--- src/rtl/div_pkg.sv ---
// Shared definitions for the sequential divider: the default operand width,
// the controller state encoding and the iteration-counter sizing helper.
package div_pkg;

   localparam int DIV_N = 32;

   typedef enum logic [1:0] {
      IDLE = 2'd0,
      CALC = 2'd1,
      FIX  = 2'd2,
      DONE = 2'd3
   } div_state_t;

   // Bits needed to count 0..n-1 iterations (never less than one bit).
   function automatic int cnt_width(input int n);
      return (n > 1) ? $clog2(n) : 1;
   endfunction

endpackage

--- src/rtl/div_seq_if.sv ---
// Request/result bundle of the sequential divider.
// Handshake: the requester raises start for one cycle with signed_op/A/B;
// the divider accepts it only while in IDLE. Results are valid in the single
// cycle where done is high and stay stable until the next accepted start.
// state mirrors the controller state for observation.
interface div_seq_if
   import div_pkg::*;
#(
   parameter int N = DIV_N
) ();

   logic         start;
   logic         signed_op;
   logic [N-1:0] A;
   logic [N-1:0] B;
   logic         busy;
   logic         done;
   logic [N-1:0] Q;
   logic [N-1:0] R;
   logic         DZ;
   div_state_t   state;

   modport master (
      output start, signed_op, A, B,
      input  busy, done, Q, R, DZ, state
   );

   modport slave (
      input  start, signed_op, A, B,
      output busy, done, Q, R, DZ, state
   );

endinterface

--- src/rtl/div_step.sv ---
// One restoring-division step: shift the next dividend bit into the partial
// remainder, trial-subtract the divisor magnitude, and keep the difference
// only when no borrow occurs.
module div_step #(
   parameter int N = 32
) (
   input  logic [N-1:0] p,
   input  logic         a_msb,
   input  logic [N-1:0] b,
   output logic [N-1:0] p_next,
   output logic         q_bit
);

   logic [N:0]   shifted;
   logic         borrow;
   logic [N-1:0] trial;

   assign shifted = {p, a_msb};
   // Borrow of the N+1-bit trial subtraction.
   assign borrow  = (shifted < {1'b0, b});
   // Only the low N bits of the difference are kept; the top bit is zero
   // whenever the difference is accepted, so it is not needed.
   assign trial   = shifted[N-1:0] - b;
   assign p_next  = borrow ? shifted[N-1:0] : trial;
   assign q_bit   = ~borrow;

endmodule

--- src/rtl/div_seq.sv ---
// Sequential restoring divider, signed or unsigned, N iterations per result.
// Optional macro DIV_ZERO_DETECT_EN: a zero divisor finishes in one cycle
// with DZ=1, Q=all ones, R=A. Without it DZ stays 0 and a zero divisor runs
// through the normal datapath.
module div_seq
   import div_pkg::*;
#(
   parameter int N = DIV_N
) (
   input logic      clk,
   input logic      rst,
   div_seq_if.slave bus
);

`ifdef DIV_ZERO_DETECT_EN
   localparam bit ZERO_DETECT = 1'b1;
`else
   localparam bit ZERO_DETECT = 1'b0;
`endif

   localparam int CW = cnt_width(N);

   div_state_t   state;
   logic [CW-1:0] cnt;
   logic [N-1:0] p;          // partial remainder
   logic [N-1:0] d;          // dividend magnitude, becomes the quotient
   logic [N-1:0] b_mag;
   logic         neg_q;
   logic         neg_r;
   logic         busy_r;
   logic         done_r;
   logic [N-1:0] q_r;
   logic [N-1:0] r_r;
   logic         dz_r;

   logic [N-1:0] a_in_mag;
   logic [N-1:0] b_in_mag;
   logic [N-1:0] p_next;
   logic         q_bit;

   // Operand magnitudes at the request; negation wraps modulo 2^N.
   assign a_in_mag = (bus.signed_op && bus.A[N-1]) ? -bus.A : bus.A;
   assign b_in_mag = (bus.signed_op && bus.B[N-1]) ? -bus.B : bus.B;

   div_step #(.N(N)) u_step (
      .p      (p),
      .a_msb  (d[N-1]),
      .b      (b_mag),
      .p_next (p_next),
      .q_bit  (q_bit)
   );

   // Controller and datapath: accept, iterate N times, fix signs, pulse done.
   always_ff @(posedge clk) begin
      if (rst) begin
         state  <= IDLE;
         cnt    <= '0;
         p      <= '0;
         d      <= '0;
         b_mag  <= '0;
         neg_q  <= 1'b0;
         neg_r  <= 1'b0;
         busy_r <= 1'b0;
         done_r <= 1'b0;
         q_r    <= '0;
         r_r    <= '0;
         dz_r   <= 1'b0;
      end else begin
         case (state)
            IDLE: begin
               done_r <= 1'b0;
               if (bus.start) begin
                  if (ZERO_DETECT && (bus.B == '0)) begin
                     state  <= DONE;
                     done_r <= 1'b1;
                     dz_r   <= 1'b1;
                     q_r    <= '1;
                     r_r    <= bus.A;
                  end else begin
                     state  <= CALC;
                     busy_r <= 1'b1;
                     cnt    <= '0;
                     p      <= '0;
                     d      <= a_in_mag;
                     b_mag  <= b_in_mag;
                     neg_q  <= bus.signed_op & (bus.A[N-1] ^ bus.B[N-1]);
                     neg_r  <= bus.signed_op & bus.A[N-1];
                  end
               end
            end
            CALC: begin
               p   <= p_next;
               d   <= {d[N-2:0], q_bit};
               cnt <= cnt + 1'b1;
               if (cnt == CW'(N - 1)) begin
                  state <= FIX;
               end
            end
            FIX: begin
               q_r    <= neg_q ? -d : d;
               r_r    <= neg_r ? -p : p;
               dz_r   <= 1'b0;
               busy_r <= 1'b0;
               done_r <= 1'b1;
               state  <= DONE;
            end
            DONE: begin
               done_r <= 1'b0;
               state  <= IDLE;
            end
            default: begin
               state <= IDLE;
            end
         endcase
      end
   end

   assign bus.busy  = busy_r;
   assign bus.done  = done_r;
   assign bus.Q     = q_r;
   assign bus.R     = r_r;
   assign bus.DZ    = dz_r;
   assign bus.state = state;

endmodule

--- src/flat_wrapper.sv ---
// flat-port wrapper written by rule: the top's interface ports become plain ports
module div_seq_flat import div_pkg::*;
#(
   parameter int N = DIV_N
)
  (clk, rst, bus_start, bus_signed_op, bus_A, bus_B, bus_busy, bus_done, bus_Q, bus_R, bus_DZ, bus_state);
  div_seq_if #(.N(N)) bus_i ();
  input logic clk;
  input logic rst;
  input wire logic [$bits(bus_i.start)-1:0] bus_start;
  input wire logic [$bits(bus_i.signed_op)-1:0] bus_signed_op;
  input wire logic [$bits(bus_i.A)-1:0] bus_A;
  input wire logic [$bits(bus_i.B)-1:0] bus_B;
  output wire logic [$bits(bus_i.busy)-1:0] bus_busy;
  output wire logic [$bits(bus_i.done)-1:0] bus_done;
  output wire logic [$bits(bus_i.Q)-1:0] bus_Q;
  output wire logic [$bits(bus_i.R)-1:0] bus_R;
  output wire logic [$bits(bus_i.DZ)-1:0] bus_DZ;
  output wire logic [$bits(bus_i.state)-1:0] bus_state;
  assign bus_i.start = bus_start;
  assign bus_i.signed_op = bus_signed_op;
  assign bus_i.A = bus_A;
  assign bus_i.B = bus_B;
  assign bus_busy = bus_i.busy;
  assign bus_done = bus_i.done;
  assign bus_Q = bus_i.Q;
  assign bus_R = bus_i.R;
  assign bus_DZ = bus_i.DZ;
  assign bus_state = bus_i.state;
  div_seq #(.N(N)) u_core (.clk(clk), .rst(rst), .bus(bus_i));
endmodule
--- config.mk ---
export PLATFORM = asap7
export DESIGN_NAME = div_seq_flat
export DESIGN_NICKNAME = d
export VERILOG_FILES = /design/src/rtl/div_pkg.sv /design/src/rtl/div_seq_if.sv /design/src/rtl/div_step.sv /design/src/rtl/div_seq.sv /design/src/flat_wrapper.sv
export SDC_FILE = /design/constraint.sdc
export NUM_CORES = 1
export LEC_CHECK = 0
export BUFFER_PORTS_ARGS = -buffer_cell BUFx4_ASAP7_75t_R
export CAP_MARGIN = 15
export CORE_ASPECT_RATIO = 0.6
export CORE_UTILIZATION = 55
export CORNER = TC
export CTS_CLUSTER_DIAMETER = 25
export DETAILED_ROUTE_END_ITERATION = 8
export PLACE_DENSITY = 0.87
export REMOVE_ABC_BUFFERS = 1
export SYNTH_ARGS = -nofsm -noshare
export SYNTH_HDL_FRONTEND = slang
export SYNTH_SLANG_ARGS = --single-unit
--- constraint.sdc ---
# times in ps, capacitances in fF
create_clock -name clk -period 480 [get_ports clk]
set_clock_uncertainty 15 [all_clocks]
set_input_delay 96 -clock clk [delete_from_list [all_inputs] [get_ports clk]]
set_output_delay 96 -clock clk [all_outputs]
set_load 10 [all_outputs]
==> results of run 1 <==
## per-stage QoR
stage,power [uW],util,setup WS [ps]
4_1_cts,1950,0.643,12.9
5_1_grt,2010,0.643,3.16
3_5_place_dp,1480,0.620,-57.3
6_report,1960,0.643,11.2
3_3_place_gp,1470,0.620,-54.7
2_1_floorplan,1300,-,-97.6
## report_power, final
part / leakage (uW) / internal, uW / switching [uW]
clock: 0.0110 / 303 / 177
sequential: 0.0381 / 496 / 46.3
combinational: 0.154 / 487 / 451
total: 0.203 / 1290 / 674
## critical path, stage by stage, from the launching register on
cell and delay [ps]:
DFFHQNx1 54, AND5x1 54, AND3x1 37, AND3x1 42, AND4x1 45, AND3x1 42, AND3x1 59, AO21x1 30
XNOR2x2 36, AO21x1 20, AND2x2 19
## area by class of cell
cell class / instances / area, sq um / share of cell area
Clock inverter: 3 / 0.262 / 0.00131
Timing Repair Buffer: 210 / 20.6 / 0.103
Inverter: 122 / 5.37 / 0.0269
Multi-Input combinational cell: 1010 / 114 / 0.570
Tap cell: 100 / 2.92 / 0.0146
Clock buffer: 26 / 6.90 / 0.0345
Tie cell: 1 / 0.0437 / 0.000219
Sequential cell: 171 / 49.9 / 0.250
## kinds of logic (layout without fill, tap and decap cells)
group	after synthesis	count (layout)	share of synthesized area
AOI/OAI and AO/OA	441	441	0.277
and+or+nand+nor	377	377	0.198
buffers and inverters	214	361	0.0687
xor gates and xnor gates	171	171	0.156
DFF	171	171	0.284
adders and majority gates	21	21	0.0161
other	1	1	0.000249
## state kept, by name, summed over array words and instances, names as in the netlist
signal,flops
u_core.neg_q,1
u_core.p,32
u_core.d,32
u_core.neg_r,1
u_core.bus.state,2
u_core.bus.Q,32
u_core.bus.done,1
u_core.bus.R,32
u_core.b_mag,32
u_core.cnt,5
u_core.bus.busy,1
## how the worst min path moves through the flow
stage | slack (ps) | end | depth (start not counted) | from
final | 35 | u_core.b_mag[28] | 3 | bus_B[28]
after global routing | 33 | u_core.b_mag[30] | 3 | bus_B[30]
after CTS | 33 | u_core.b_mag[28] | 3 | bus_B[28]
after detailed placement | 50 | u_core.bus.R[29] | 2 | u_core.bus.R[29]
after global placement | 49 | u_core.bus.R[29] | 2 | u_core.bus.R[29]
after floorplan | 45 | u_core.d[26] | 1 | u_core.d[26]
## cell usage in the layout (no fill, tap or decap), drive strengths merged, types with 27 or more instances in the layout
cell	netlist	final
BUF	92	236
DFFHQN	171	171
AO21	156	156
XNOR2	127	127
INV	122	125
OA211	96	96
AND2	94	94
OR3	58	58
OA21	57	57
AND3	54	54
NOR2	51	51
NAND2	45	45
XOR2	44	44
AO32	33	33
OAI21	27	27
## layer usage
layer | share of wire | GRT usage | wire length (um)
M2 | 0.38 | 0.302 | 1510
M3 | 0.45 | 0.227 | 1780
M4 | 0.14 | 0.0307 | 563
M5 | 0.030 | 0.0266 | 120
M6 | 0.00075 | 0 | 3
M7 | 0 | 0 | 0
==> metrics, run 1 <==
Peak VDD IR=roughly 3.9 mV; fin crit share=0.977; Via Count=13686; final non-filler cell total=1643; Synth area leaders=DFFHQNx1 28%, XNOR2x2 11%, AO21x1 7.8%; final hold vios=0; Final Setup Violations=0; Diodes inserted=0; LEAKAGE=0.203 uW; RR Startpoint=u_core.d[4]; post-detail-place hpwl=2940 um; gr ovfl total=0; Cells after DPL=1614; share of layout cells above drive strength 1=0.481; Final Slew Violations=0; Fillers=between 1500 and 2000; Worst Tran Pin Value=176 ps; pin count of the biggest net entering global routing=99; later-pin clock latency in the skew report=between 80 and 90 ps; initial core utilization=0.566; hold_ws=34.6 ps; sequential share of the synthesized area=0.284; nets=approximately 1600; max-cap violation count=0; vias in the first global route=about 12000; final WL=3980 um; H-tree levels=4; ys flop type=DFFHQNx1; synthesis warning total=1; RSZ-0062 raised after global routing=no; Hold Buf Count CTS=0; Routability Congestion=0.579; worst path arrival time=525 ps; CTS tree=built; post-synthesis cell type count=40; syn_area_per_cell=0.126 sq um; I/O pins=around 140; most frequent cell after synthesis=DFFHQNx1; Post-synth ARST share=0; clock transition at the registers of the reported paths=15 ps; Syn Inst Count=1396; Required @ worst endpoint=536 ps; root buffer cell=BUFx8; worst r2r dst=u_core.bus.Q[31]; Core Area=311 sq um; Final min period=between 400 and 500 ps; remaining routing DRC violations=0; Syn Std Cell Area=176 sq um; reg2reg path depth=10; setup total negative slack=0 ps; Die Wd=approximately 25 um; Final Cell Area=about 200 sq um; critical path startpoint category=register; maximum root-to-sink buffer count=2; initial drt markers=393; Die ar.=slightly below 400 sq um; Setup crit end=u_core.bus.Q[31]; outcome=finished, final reports clean; post-CTS setup buffer count=0; FP Rows=50; Routed Antenna Nets=0; FMAX=2130 MHz; WL per Instance=2.42 um; Layout area overhead=13.6%; Pre-antenna DRT Iters=4; number of vias per cell=about 8.3; FF-to-FF setup slack=11 ps; TritonCTS Buffers=17; post-cts sizing count=0; FF+latch count, synth=171; HP Class=in2reg; Critical Path Source=u_core.d[4]; Die H=15.8 um; CTS Sinks=171; first-pass GRT wire length=6210 um; Pwr per Cell Area=9810 nW/um^2; input/output buffers=~140; Synth top area share=0.284; area leader, netlist=DFFHQNx1; critical path type=reg2reg; Total GRT Usage=0.120; Post-synth top cells=171 x DFFHQNx1, 156 x AO21x1, 125 x XNOR2x2; crit path capture type=register; Relative slew margins=0.450; area post-placement=193 sq um; Max FO, Critical Path=8
No activity file was read; power rests on OpenSTA's default activity.
==> run 2, diff against run 1 <==
ABC_AREA = 1   (was default)
CORE_UTILIZATION = 56   (was 55)
CTS_BUF_LIST = BUFx8_ASAP7_75t_R   (was default)
==> metrics, run 2 <==
outcome=finished, final reports clean; TritonCTS Buffers=17 (unchanged); Net Sw Power=840 uW (+25%); commonest cells after routing, fill and taps aside=250 x INVx1, 201 x AOI21x1, 186 x NAND2x1; most common cell after layout, fill and taps aside=INVx1; Power Internal=1030 uW (-20%); RSZ-0062 raised after global routing=no; worst path arrival time=473 ps (-52 ps); largest family of logic cells by synthesized area=compound AO/OA/AOI/OAI gates; FF-to-FF setup slack=38 ps (+27 ps); Peak VDD IR=2.92 mV (-24%); initial drt markers=316 (-20%); Post-synth top cells=254 x INVx1, 201 x AOI21x1, 186 x NAND2x1; initial core utilization=0.573 (+0.00729); CTS Sinks=171 (unchanged); final non-filler cell total=2011 (+22%); area leader, netlist=DFFHQNx1; Final Setup Violations=0 (unchanged); Pwr per Cell Area=8330 nW/um^2 (-15%); first-pass GRT wire length=7390 um (+19%); reg2reg path depth=13 (+3); synthesis warning total=1 (unchanged); Final Cell Area=225 sq um (+12%); switching share of power=0.449 (+0.105); post-detail-place hpwl=3760 um (+28%); Total GRT Usage=0.126 (+0.00576); H-tree levels=4 (unchanged); Comb power frac=0.540 (+0.061); pin count of the biggest net entering global routing=69 (-30%); Fillers=1803 (+19%); Hold Buf Count CTS=0 (unchanged); Max FO, Critical Path=12 (+4); setup total negative slack=0 ps (unchanged); fin util=0.621 (-0.0218); Die H=16.9 um (+6.6%); Layout area overhead=8.39%; FMAX=2260 MHz (+6.1%); Diodes inserted=0 (unchanged); Post-synth ARST share=0 (unchanged); post-CTS setup buffer count=0 (unchanged); LEAKAGE=0.210 uW (+3.3%); Setup crit end=u_core.p[22]; critical path startpoint category=register; clock share of power=0.171 (-0.074); Worst Tran Pin Value=209 ps (+32.8 ps); Synth top area share=0.241 (-0.0430); Critical Path Source=u_core.p[1]; root buffer cell=BUFx8; fraction of the mapped netlist area in compound gates=0.313 (+0.0358); Required @ worst endpoint=512 ps (-24 ps); most frequent cell after synthesis=INVx1; Routability Congestion=0.692 (+20%); Final min period=442 ps (-27.1 ps); WL per Instance=2.34 um (-3.2%); Final Slew Violations=0 (unchanged); number of vias per cell=7.73 (-7.2%); Adder-Cell Fraction of Synth Area=0.00225 (-0.0138); critical path's slowest cell=DFFHQNx1; HP Class=in2reg; ys flop type=DFFHQNx1; Synth area leaders=DFFHQNx1 24%, AOI21x1 11%, XOR2x2 8.1%; post-synthesis cell type count=33 (-18%); gr ovfl total=0 (unchanged); Pre-antenna DRT Iters=4 (unchanged); xor/xnor share of the synthesized area=0.114 (-0.0420); I/O pins=137 (unchanged); post-cts sizing count=0 (unchanged); Die ar.=453 sq um (+14%); critical path type=reg2reg; Syn Std Cell Area=207 sq um (+18%); crit path capture type=register; input/output buffers=135 (unchanged); Flop pwr share=0.289 (+0.012); nets=1959 (+22%); worst r2r dst=u_core.p[22]; CTS tree=built; maximum root-to-sink buffer count=2 (unchanged); Cells after DPL=1979 (+23%); Via Count=15542 (+14%); CP cell instances=INVx1 > NAND2x1 > OAI21x1 > OAI21x1 > OAI21x1 > AOI21x1 > OAI21x1 > AOI21x1 > BUFx3 > INVx2 > NAND2x1 > OAI21x1 > AOI21x1; Relative slew margins=0.347 (-0.102); vias in the first global route=14100 (+16%); area post-placement=219 sq um (+14%); share of layout cells above drive strength 1=0.306 (-0.175); FP Rows=54 (+8.0%); Die Wd=26.8 um (+7.0%); Core Area=361 sq um (+16%); syn_area_per_cell=0.115 sq um (-8.8%); clock transition at the registers of the reported paths=19 ps (+4 ps); CP dominant cell by count=OAI21x1; remaining routing DRC violations=0 (unchanged); area share of and/or/nand/nor cells after synthesis=0.240 (+0.0416); FF+latch count, synth=171 (unchanged); Syn Inst Count=1805 (+29%); max-cap violation count=0 (unchanged); final hold vios=0 (unchanged); fin crit share=0.920 (-0.0564); max incr delay on CP=65 ps (+6 ps); RR Startpoint=u_core.p[1]; later-pin clock latency in the skew report=70 ps (-11 ps); Routed Antenna Nets=0 (unchanged); final WL=4710 um (+19%); sequential share of the synthesized area=0.241 (-0.0430)
[run 2: cell types whose count changed after synthesis, moves of 84 or more]
cell     delta
AOI21x1   +182
NAND2x1   +141
OAI21x1    +94
INVx1     +133
OA211x2    -84
XNOR2x2    -88
NOR2x1     +91
[run 2: kinds of logic (layout without fill, tap and decap cells)]
logic type / count (synthesis) / in the layout
AOI/OAI and AO/OA: 603 / 603
xor gates and xnor gates: 147 / 147
adders and majority gates: 3 / 3
buffers and inverters: 354 / 452
other: 1 / 1
and+or+nand+nor: 526 / 526
DFF: 171 / 171
[run 2: area by class of cell]
cell class | count | area (sq um) | area share
repair buffers | 159 | 16.2 | 0.0723
inverters | 261 | 11.6 | 0.0515
multi-input cells | 1279 | 139 | 0.617
flip-flops and latches | 171 | 49.9 | 0.222
well taps | 108 | 3.15 | 0.0140
clock buffers | 18 | 3.15 | 0.0140
tie cells | 1 | 0.0437 | 0.000195
clock inverters | 14 | 1.94 | 0.00863
[run 2: power by group through the flow]
stage                     combinational, uW  sequential (uW)  clock (uW)
after floorplan                        1350              587           0
after global placement                  986              555           0
after detailed placement                998              556           0
after CTS                              1000              540         319
after global routing                   1050              543         334
final                                  1010              540         319
[run 2: layer usage]
layer / vias to the layer above / track usage / wire (um)
M7: - / 0 / 0
M4: 123 / 0.0613 / 751
M3: 1206 / 0.211 / 1930
M5: 2 / 0.0186 / 93
M6: 0 / 0 / 2
M1: 5978 / - / -
M2: 8233 / 0.329 / 1940
[run 2: worst min-delay path by stage]
stage                       from  slack, ps  cells after the start                to
detailed placement  u_core.d[29]         52                      2  u_core.bus.Q[29]
global placement    u_core.d[29]         51                      2  u_core.bus.Q[29]
finish                 bus_B[18]         39                      3  u_core.b_mag[18]
CTS                    bus_B[18]         34                      3  u_core.b_mag[18]
global route           bus_B[18]         36                      3  u_core.b_mag[18]
floorplan           u_core.d[29]         46                      2  u_core.bus.Q[29]
[run 2: metrics by stage]
step | power, uW | hold slack, ps | setup WS (ps)
floorplan | 1940 | 46.4 | -278
global placement | 1540 | 50.7 | 64.2
detailed placement | 1550 | 51.6 | 52.9
CTS | 1860 | 34.1 | 47.9
global route | 1920 | 35.8 | 23.8
finish | 1870 | 39.2 | 38.3
[run 2: worst max-delay path, delay by kind of cell, from the launching register on]
kind	cells	cell delay, ps
buffers and inverters	3	111
AND/OR/NAND/NOR	2	54
AO/OA/AOI/OAI	8	167
flip-flops	1	65
==> run 3, diff against run 2 <==
CELL_PAD_IN_SITES_DETAIL_PLACEMENT = 0   (was default)
CELL_PAD_IN_SITES_GLOBAL_PLACEMENT = 2   (was default)
CORE_UTILIZATION = 36   (was 56)
PLACE_DENSITY = 0.88   (was 0.87)
SKIP_CTS_REPAIR_TIMING = 1   (was default)
==> metrics, run 3 (same netlist as run 2, synthesis figures left out) <==
worst setup margin=31.3 ps (-6.94 ps); Worst Tran Pin Value=221 ps (+11.7 ps); input/output buffers=135 (unchanged); Setup crit end=u_core.p[30]; fin crit share=0.935 (+0.0145); Die Wd=33.0 um (+23%); Diodes inserted=0 (unchanged); M3 usage=0.139 (-0.0717); pin count of the biggest net entering global routing=69 (unchanged); RR Startpoint=u_core.p[25]; FMAX=2230 MHz (-1.5%); Final min period=449 ps (+6.94 ps); RSZ-0062 raised after global routing=no; critical path startpoint category=register; H-tree levels=4 (unchanged); worst r2r dst=u_core.p[30]; max-cap violation count=0 (unchanged); FF-to-FF setup slack=31 ps (-7 ps); final WL=5190 um (+10%); M2 Use GR=0.264 (-0.0651); clock transition at the registers of the reported paths=21 ps (+2 ps); Total GRT Usage=0.0914 (-0.0348); final hold vios=0 (unchanged); Pre-antenna DRT Iters=4 (unchanged); I/O pins=137 (unchanged); Relative slew margins=0.311 (-0.0364); number of vias per cell=7.51 (-2.8%); nets=1965 (+0.31%); Max FO, Critical Path=14 (+2); commonest cells after routing, fill and taps aside=251 x INVx1, 201 x AOI21x1, 186 x NAND2x1; crit path capture type=register; Final Setup Violations=0 (unchanged); hold_ws=43.7 ps (+4.45 ps); maximum root-to-sink buffer count=2 (unchanged); root buffer cell=BUFx8; Die ar.=679 sq um (+50%); area post-placement=222 sq um (+1.2%); Routed Antenna Nets=0 (unchanged); Pwr per Cell Area=8290 nW/um^2 (-0.48%); Via Count=15619 (+0.50%); M4 GRT Util=0.0339 (-0.0274); Die H=20.6 um (+22%); reg2reg path depth=14 (+1); CTS tree=built; WL per Instance=2.49 um (+6.5%); gr ovfl total=0 (unchanged); Critical Path Source=u_core.p[25]; pre-CTS WS=40.7 ps (-12.2 ps); Final Slew Violations=0 (unchanged); critical path type=reg2reg; Routability Congestion=0.639 (-7.8%); Core Area=568 sq um (+57%); most common cell after layout, fill and taps aside=INVx1; Final Cell Area=228 sq um (+1.3%); vias in the first global route=13546 (-3.9%); outcome=finished, final reports clean; later-pin clock latency in the skew report=70 ps (about the same); first-pass GRT wire length=7740 um (+4.7%); Required @ worst endpoint=517 ps (+5 ps); CTS Sinks=171 (unchanged); busiest grt layer=M2; FP Rows=68 (+26%); share of layout cells above drive strength 1=0.308 (+0.00166); TritonCTS Buffers=17 (unchanged); initial core utilization=0.365 (-0.209); remaining routing DRC violations=0 (unchanged); initial drt markers=313 (-0.95%); Layout area overhead=9.84%; post-detail-place hpwl=4140 um (+10%); Peak VDD IR=3.22 mV (+10%); worst path arrival time=485 ps (+12 ps); HP Class=in2reg; LEAKAGE=0.211 uW (+0.64%)
run 3: critical path, cell delays in order (launching register included):
cell	delay (ps)
DFFHQNx1	85
INVx2	27
NAND2x1	18
NAND2x2	22
NOR2x1	24
AND2x2	27
AND2x2	22
NAND2x1	12
NAND2x1	13
AOI21x1	19
BUFx3	40
INVx2	43
NAND2x1	26
OAI21x1	14
AOI21x1	14
run 3: layout make-up:
cell class | count | area, sq um
Clock inverter | 15 | 2.60
Timing Repair Buffer | 165 | 16.9
Fill cell | 2905 | 341
Multi-Input combinational cell | 1279 | 139
Tie cell | 1 | 0.0437
Tap cell | 171 | 4.99
Clock buffer | 17 | 2.97
Inverter | 261 | 11.6
Sequential cell | 171 | 49.9
run 3: where the power goes:
group	internal, uW	switching (uW)	total, uW
clock network	140	190	330
logic	398	620	1020
registers	491	46.7	538
total	1030	857	1890
run 3: worst min path at each step:
| stage | startpoint | cells after the start | end | slack, ps |
|---|---|---|---|---|
| 3_3_place_gp | u_core.bus.R[24] | 2 | u_core.bus.R[24] | 51 |
| 4_1_cts | bus_B[28] | 3 | u_core.b_mag[28] | 38 |
| 6_report | bus_B[28] | 3 | u_core.b_mag[28] | 44 |
| 3_5_place_dp | u_core.bus.Q[24] | 2 | u_core.bus.Q[24] | 52 |
| 5_1_grt | bus_B[28] | 3 | u_core.b_mag[28] | 39 |
| 2_1_floorplan | u_core.d[29] | 2 | u_core.bus.Q[29] | 46 |
run 3: through the flow:
| stage | setup TNS [ps] | cells | util | power (uW) |
|---|---|---|---|---|
| 4_1_cts | 0 | 2080 | 0.401 | 1890 |
| 6_report | 0 | 2080 | 0.401 | 1890 |
| 5_1_grt | 0 | 2080 | 0.401 | 1950 |
| 3_3_place_gp | 0 | 2048 | 0.391 | 1570 |
| 2_1_floorplan | -29097 | 1712 | - | 1940 |
| 3_5_place_dp | 0 | 2048 | 0.391 | 1570 |
run 3: per-layer routing:
metal | vias up | routed length (um)
M7 | - | 0
M6 | 0 | 3
M5 | 2 | 113
M4 | 131 | 552
M3 | 903 | 1970
M2 | 8591 | 2550
M1 | 5992 | -
